==> config.mk <==
export PLATFORM = ihp-sg13g2
export DESIGN_NAME = dmem_arbiter
export DESIGN_NICKNAME = d
export VERILOG_FILES = /design/src/rtl/dmem_arbiter.sv
export SDC_FILE = /design/constraint.sdc
export NUM_CORES = 1
export LEC_CHECK = 0
export BUFFER_PORTS_ARGS = -buffer_cell sg13g2_buf_2
export CAP_MARGIN = 20
export CORE_MARGIN = 24
export CORE_UTILIZATION = 39
export CTS_CLUSTER_DIAMETER = 30
export DETAILED_ROUTE_END_ITERATION = 7
export MAX_ROUTING_LAYER = Metal4
export PLACE_DENSITY = 0.9
export SYNTH_ARGS = -nofsm -noshare
export SYNTH_HDL_FRONTEND = slang
export SYNTH_SLANG_ARGS = --single-unit
export TNS_END_PERCENT = 20
==> constraint.sdc <==
create_clock -name I_clk -period 1.45 [get_ports I_clk]
set_clock_uncertainty 0.1 [all_clocks]
set_input_delay 0.0725 -clock I_clk [delete_from_list [all_inputs] [get_ports I_clk]]
set_output_delay 0.0725 -clock I_clk [all_outputs]
set_load 0.005 [all_outputs]
==> src/rtl/dmem_arbiter.sv <==
// ---------------------------------------------------------------------------
// dmem_arbiter
//
// Shares one single-ported data RAM between two masters: port 0 is the CPU
// load/store path, port 1 is a second master (debug loader / DMA). One access
// is issued per cycle; read data comes back with the RAM's one-cycle latency
// and is steered to whichever port issued the read.
//
// Arbitration is burst-limited round-robin: under contention the port that
// was granted last keeps winning until it has taken MAX_BURST consecutive
// grants, then the other port gets its turn. A lone requester is granted
// every cycle.
//
// Ports
//   I_clk, I_rst              clock, synchronous active-high reset
//   I_reqN/I_weN/I_addrN/     port N request (held until granted), write flag,
//   I_wdataN/I_wbeN           byte address, lane-aligned write data, lane enables
//   O_gntN                    port N accepted this cycle (combinational)
//   O_rvalidN/O_rdataN        port N read return (data is 0 when not valid)
//   O_mem_en/_we/_addr/       RAM access strobe and command
//   O_mem_wdata/_wbe
//   I_mem_rdata               RAM read data, valid one cycle after a read strobe
//   O_conflicts               saturating count of cycles with both requests high
// ---------------------------------------------------------------------------
module dmem_arbiter #(
    parameter int ADDR_WIDTH    = 32,
    parameter int DATA_WIDTH    = 32,
    parameter int PRIORITY_PORT = 0,
    parameter int MAX_BURST     = 4
) (
    input  logic                    I_clk,
    input  logic                    I_rst,

    input  logic                    I_req0,
    input  logic                    I_we0,
    input  logic [ADDR_WIDTH-1:0]   I_addr0,
    input  logic [DATA_WIDTH-1:0]   I_wdata0,
    input  logic [DATA_WIDTH/8-1:0] I_wbe0,

    input  logic                    I_req1,
    input  logic                    I_we1,
    input  logic [ADDR_WIDTH-1:0]   I_addr1,
    input  logic [DATA_WIDTH-1:0]   I_wdata1,
    input  logic [DATA_WIDTH/8-1:0] I_wbe1,

    output logic                    O_gnt0,
    output logic                    O_gnt1,
    output logic                    O_rvalid0,
    output logic                    O_rvalid1,
    output logic [DATA_WIDTH-1:0]   O_rdata0,
    output logic [DATA_WIDTH-1:0]   O_rdata1,

    output logic                    O_mem_en,
    output logic                    O_mem_we,
    output logic [ADDR_WIDTH-1:0]   O_mem_addr,
    output logic [DATA_WIDTH-1:0]   O_mem_wdata,
    output logic [DATA_WIDTH/8-1:0] O_mem_wbe,
    input  logic [DATA_WIDTH-1:0]   I_mem_rdata,

    output logic [15:0]             O_conflicts
);

    // Burst counter runs 0..MAX_BURST and saturates at MAX_BURST.
    localparam int                CNT_W      = $clog2(MAX_BURST + 1);
    localparam logic [CNT_W-1:0]  CNT_MAX    = CNT_W'(MAX_BURST);
    localparam logic              LAST_RESET = (PRIORITY_PORT != 0);

    logic             last_q;       // port granted most recently
    logic [CNT_W-1:0] cnt_q;        // consecutive grants to last_q
    logic [1:0]       rd_pend_q;    // one-hot owner of the read returning now
    logic [15:0]      conflicts_q;

    // Requests are masked during reset so nothing is granted or issued to
    // the RAM in a reset cycle.
    logic req0_v;
    logic req1_v;
    logic any_req;
    logic both_req;
    logic win;                      // winning port index, meaningful when any_req

    assign req0_v   = I_req0 & ~I_rst;
    assign req1_v   = I_req1 & ~I_rst;
    assign any_req  = req0_v | req1_v;
    assign both_req = req0_v & req1_v;

    // Under contention the last winner keeps the RAM until its burst is used
    // up; a lone requester always wins. Depends only on requests and state,
    // never on I_mem_rdata.
    always_comb begin
        if (both_req) begin
            win = (cnt_q == CNT_MAX) ? ~last_q : last_q;
        end else begin
            win = req1_v;
        end
    end

    assign O_gnt0 = any_req & ~win;
    assign O_gnt1 = any_req &  win;

    // NOTE: every output of this block gets a default first, so no path
    // leaves a value unassigned and no latch is inferred.
    always_comb begin
        O_mem_en    = 1'b0;
        O_mem_we    = 1'b0;
        O_mem_addr  = '0;
        O_mem_wdata = '0;
        O_mem_wbe   = '0;
        if (O_gnt0) begin
            O_mem_en    = 1'b1;
            O_mem_we    = I_we0;
            O_mem_addr  = I_addr0;
            O_mem_wdata = I_wdata0;
            O_mem_wbe   = I_wbe0;
        end else if (O_gnt1) begin
            O_mem_en    = 1'b1;
            O_mem_we    = I_we1;
            O_mem_addr  = I_addr1;
            O_mem_wdata = I_wdata1;
            O_mem_wbe   = I_wbe1;
        end
    end

    // NOTE: state registers use non-blocking assignments so every register
    // samples the pre-edge values, and reset is checked inside the clocked
    // block because it is synchronous.
    always_ff @(posedge I_clk) begin
        if (I_rst) begin
            last_q      <= LAST_RESET;
            cnt_q       <= '0;
            rd_pend_q   <= 2'b00;
            conflicts_q <= 16'd0;
        end else begin
            if (any_req) begin
                if (win == last_q) begin
                    cnt_q <= (cnt_q == CNT_MAX) ? cnt_q : cnt_q + 1'b1;
                end else begin
                    last_q <= win;
                    cnt_q  <= CNT_W'(1);
                end
            end

            // A read accepted now returns next cycle; writes never return.
            rd_pend_q <= {O_gnt1 & ~I_we1, O_gnt0 & ~I_we0};

            if (I_req0 && I_req1 && (conflicts_q != 16'hFFFF)) begin
                conflicts_q <= conflicts_q + 16'd1;
            end
        end
    end

    // A read granted just before reset is dropped: the return is masked in
    // the reset cycle and rd_pend is cleared at its edge.
    assign O_rvalid0   = rd_pend_q[0] & ~I_rst;
    assign O_rvalid1   = rd_pend_q[1] & ~I_rst;
    assign O_rdata0    = O_rvalid0 ? I_mem_rdata : '0;
    assign O_rdata1    = O_rvalid1 ? I_mem_rdata : '0;
    assign O_conflicts = I_rst ? 16'd0 : conflicts_q;

endmodule

Word-level counts from Yosys, hierarchy flattened
Index checks and enable logic that the tools add are counted.
Word-level totals
  register bits after elaboration: 22
  bits of input ports: 174
  output and inout port bits: 154
  logic and storage cells: 47
Cells by class
  add/sub/neg operators: 2
  eq/ne operators: 4
  mux-type cells: 17
  bitwise logic cells: 16
  reductions and logical operators: 4
Operators with widths (number)
  $mux W32: 6
  $add A16 B1 Y16 const B: 1
  $mux W16: 1
  $ne A16 B16 Y1 const B: 1
  $and A1 B1 Y1: 9
  $mux W4: 2
  $mux W1: 6
  $mux W3: 2
  $not A1 Y1: 6
  $reduce_and A2 Y1: 2
  $add A3 B1 Y3 const B: 1
  $eq A3 B3 Y1 const B: 1
  $logic_and A1 B1 Y1: 2
  $ne A2 B2 Y1 const B: 1
  $eq A1 B1 Y1: 1
  $or A1 B1 Y1: 1

Depth between registers and ports, before layout
  depth after elaboration: 7
  gate-level depth with buffers: 8
  mapped depth without buffers: 5

Worst setup path before layout
OpenSTA, ideal clock, no wires.
  path kind: register to register
  start point: register conflicts_q[0]
  end point: register conflicts_q[12]
  setup time: 119 ps
  arrival time: 1008 ps
  data required time: 1231 ps
  slack: 223 ps
  cell stages (with the launch flop): 6
  buffers on the path: 1
  period minus slack after synthesis: 1227 ps
  path through: dfrbpq_1 -> nand4_1 -> buf_4 -> nor4_2 -> nand4_1 -> mux2_1
Between the ends
  cells in the longest elaborated chain, start to end: 2
  elaborated cells on any way between the ends: 3
  those cells by class: add/sub: 1; eq/ne: 1; reduce/logical: 1
RTL lines
  from (decl): line 71  | logic [15:0] conflicts_q;
  from (signal assigned): line 146  | conflicts_q <= conflicts_q + 16'd1;
  branches (longest 2 deep; another with $add A16 B1 Y16)
Parallel ways; which one is timed is not known.
A chain may end at the register's enable or synchronous reset.

Worst setup path in the final report
  start point: register cnt_q[0]
  end point: output O_mem_wdata[22]
Between the ends
  cells in the longest elaborated chain, start to end: 6
  elaborated cells on any way between the ends: 8
  those cells by class: eq/ne: 1; mux: 4; bitwise: 3
RTL lines
  from (decl): line 69  | logic [CNT_W-1:0] cnt_q;
  from (signal assigned): line 135  | cnt_q <= (cnt_q == CNT_MAX) ? cnt_q : cnt_q + 1'b1;
  $eq A3 B3 Y1 *: line 91  | win = (cnt_q == CNT_MAX) ? ~last_q : last_q;
  $mux W1 *: line 91
  $mux W1 *: line 90  | if (both_req) begin
  $and A1 B1 Y1 or $not A1 Y1 (tied branches): line 98, 97
  $mux W32 or $and A1 B1 Y1 (tied branches): line 114, 97
  $mux W32 *: line 108  | if (O_gnt0) begin
  to (decl): line 56  | output logic [DATA_WIDTH-1:0] O_mem_wdata,
Mark *: on every way between the ends. The rest lies on a longest branch, timed or not.

==> results.txt <==
- The flow ran to the end, but the final reports show violations.
- The final reports fail on negative setup slack.
- After the last flow step, the layout net total stands at 946.
- Area added between synthesis and finish: 73.1%
- The total area inside the core boundary comes to 12,500 µm².
- Global routing finished with a remaining overflow of 0.
- Data on the critical path is required at its endpoint by 1.28 ns.
- Clock tree from TritonCTS: built
- GR Util All Layers: 17.6%
* Number of endpoints with negative hold slack in the final report: 0
- Worst Hold Class: input port to flop
- 328 I/O pins were placed.
* Max-cap violations: 0
* Average vias per placed instance: 5.53
- Fill cell count: 618
* Sum of negative setup slack: -0.00760 ns
- The die is 163 µm tall.
* Area of the die: 26,400 µm²
- Counting flops and latches in the post-synthesis netlist gives 22.
- Synthesis produced a netlist whose cell count is 389.
- Clk sinks: 22
- Share of layout cells above drive strength 1: 46.8%
- Period utilisation layout: 101%
* Crit start category: flop
- The first routing iteration left 452 violations.
- First-pass iteration count of the detailed router: 5
- In this run the cell area of the synthesized design comes to 5110 µm².
* Detailed-placement wirelength estimate: 23.5 mm
- The setup path with the least slack is of type flop to output port.
* Row count: 29
- Antenna cell count: 0
* Source-to-sink clock delay at the later pin of the worst-skew pair: 0.19 ns
* Cell Pwr Density: 206 nW/µm²
* Pins over their fanout limit: 0
- Min setup slack post-route: -0.00760 ns
- Utilization after layout: 70.7%
- The detailed router placed 4,273 vias in this run.
- The flow inserted 0 tap cells.
- Kind of end point of the critical path: output port
- In this run the deepest clock path goes through 2 buffers.
- Vias in the first global route: 4,141
- Starting Density: 40.8%
* Count of port buffers added during placement: 327
- The smallest clock period supported by the final layout is computed as 1.46 ns.
- Peak fanout along the critical path: 8
- Worst IR drop on VDD: 2.96 mV
- Seq/Total Area, Yosys: 21.1%
* Total leakage power: 308 nW
* Number of nets still failing antenna checks after routing: 0
- Wire length of the first global-routing pass: 35.5 mm
- Total DRC errors in the routed layout: 0
- Actual transition at the worst max-transition pin: 0.258 ns
- Number of library cell types mapped by synthesis: 28
* Routed WL: 26.6 mm
* Die span in x: 163 µm
- Total count of max-transition violations in the final report: 0
* Routability congestion estimate from global placement: 0.913
- The H-tree generated during clock tree synthesis spans 2 levels.
* Largest net degree at the start of global routing: 9
- Average wire per standard cell: 34.4 µm
- Setup repair after global routing could not meet its margin everywhere.
- A synthesized cell averages 13.1 µm².
* Worst slew margin relative to its limit: 89.7%
- Highest achievable clock rate: 0.686 GHz
- Initial antenna violation count: 0
- Worst Path Arrival: 1.29 ns
* Clock-pin transition on the worst setup and hold timing paths: 0.04 ns
- Setup violations remaining at the end of the flow were counted as 1.
- TritonCTS created 5 clock buffers.
- Clock root cell: buf_4
- For this run, the number of Yosys warnings is 1.
## per-stage QoR
stage / worst slack [ns] / total power [W] / cell area, µm² / instances / hold slack (ns)
2_1_floorplan: 0.223 / 0.00112 / 5270 / 410 / 0.0312
3_3_place_gp: 0.0794 / 0.00146 / 8350 / 758 / 0.125
3_5_place_dp: 0.0318 / 0.00149 / 8350 / 758 / 0.124
4_1_cts: 0.0121 / 0.00178 / 8550 / 769 / 0.0119
5_1_grt: -0.0566 / 0.00190 / 8850 / 772 / 0.0390
6_report: -0.00760 / 0.00182 / 8850 / 772 / 0.0397
## per-layer routing
metal	part of all wire, %	track usage (%)	up-vias	wire, µm
Metal5	0	-	-	0
Metal4	7.5	1.43	0	2000
Metal3	44	19.3	243	11700
Metal2	48	31.5	1979	12800
Metal1	-	-	2051	-
## cell families (layout without fill, tap and decap cells)
family | Yosys count | in the layout | share of synthesized area [%]
buffers and inverters | 43 | 405 | 6.88
AO/OA/AOI/OAI | 29 | 29 | 5.54
multiplexers | 79 | 79 | 28.0
AND/OR/NAND/NOR | 215 | 215 | 38.3
flip-flops | 22 | 22 | 21.1
other | 1 | 22 | 0.142
## synth_stat cells
cell type | number | area share [%]
nand2_1 | 8 | 1.1
a21o_1 | 2 | 0.50
dfrbpq_1 | 22 | 21
a22oi_1 | 1 | 0.21
and2_1 | 137 | 24
buf_2 | 11 | 2.0
buf_4 | 1 | 0.28
inv_1 | 11 | 1.2
buf_8 | 2 | 0.92
nor2_1 | 19 | 2.7
nor3_1 | 11 | 2.0
and4_1 | 3 | 0.85
nand2b_1 | 3 | 0.53
nand2_2 | 1 | 0.21
nand3_1 | 4 | 0.71
or3_1 | 3 | 0.75
nor2b_1 | 15 | 2.7
nor4_1 | 1 | 0.21
o21ai_1 | 10 | 1.8
or2_1 | 2 | 0.35
tiehi | 1 | 0.14
nor4_2 | 1 | 0.43
a221oi_1 | 2 | 0.57
mux2_1 | 79 | 28
buf_1 | 18 | 2.6
nor2b_2 | 1 | 0.25
a21oi_1 | 14 | 2.5
nand4_1 | 6 | 1.3
## worst paths after layout
| kind | startpoint | to | slack (ns) | cells after the start |
|---|---|---|---|---|
| max | cnt_q[0] | O_mem_wdata[22] | -0.008 | 7 |
| min reg2reg | conflicts_q[8] | conflicts_q[8] | 0.25 | 2 |
| max reg2reg | conflicts_q[2] | conflicts_q[14] | 0.08 | 5 |
| min | I_rst | cnt_q[1] | 0.04 | 3 |
## power by group
| part | switching (W) | total, W | internal, W |
|---|---|---|---|
| combinational | 0.000296 | 0.000710 | 0.000413 |
| sequential | 0.00000800 | 0.000843 | 0.000835 |
| clock | 0.000138 | 0.000270 | 0.000131 |
## critical path, stage by stage, from the launching register on
cell	delay, ns
dfrbpq_2	0.20
nand2b_2	0.12
o21ai_1	0.14
a21oi_2	0.15
buf_8	0.14
buf_16	0.09
mux2_1	0.16
buf_2	0.10
## sequential cells by signal, indices dropped and copies added (netlist names)
register	count
conflicts_q	16
cnt_q	3
rd_pend_q	2
last_q	1
## placed cells by master (no fill, tap or decap), types with 2 or more instances in the layout
cell / n
buf_16: 5
and2_1: 137
dfrbpq_1: 18
buf_4: 7
nand3_1: 4
nand2_1: 8
nand2b_1: 2
buf_2: 330
inv_1: 13
a221oi_1: 2
a21o_1: 2
nor2b_1: 15
or2_1: 2
dlygate4sd3_1: 3
mux2_1: 79
nor3_1: 11
tiehi: 22
or3_1: 3
buf_1: 40
dfrbpq_2: 4
nor2_1: 18
a21oi_2: 2
o21ai_1: 10
nor4_2: 2
a21oi_1: 12
and4_1: 3
buf_8: 7
nand4_1: 6
## area by class of cell
cell class	instances	area [µm²]	share of cell area [%]
clock inverters	2	10.9	0.123
flip-flops and latches	22	1090	12.3
tie cells	22	160	1.80
repair buffers	387	3750	42.4
multi-input cells	323	3710	41.9
inverters	11	59.9	0.677
clock buffers	5	72.6	0.820
## what timing repair did
| item | in CTS | in global routing |
|---|---|---|
| gates cloned | 0 | 0 |
| setup buffers | 1 | 3 |
| endpoints found under the hold margin | 4 | 0 |
| pin swaps | 1 | 2 |
| endpoints found under the setup margin | 64 | 70 |
| hold buffers | 3 | 0 |
| gates resized for setup | 19 | 25 |
No activity file was read; power rests on OpenSTA's default activity.
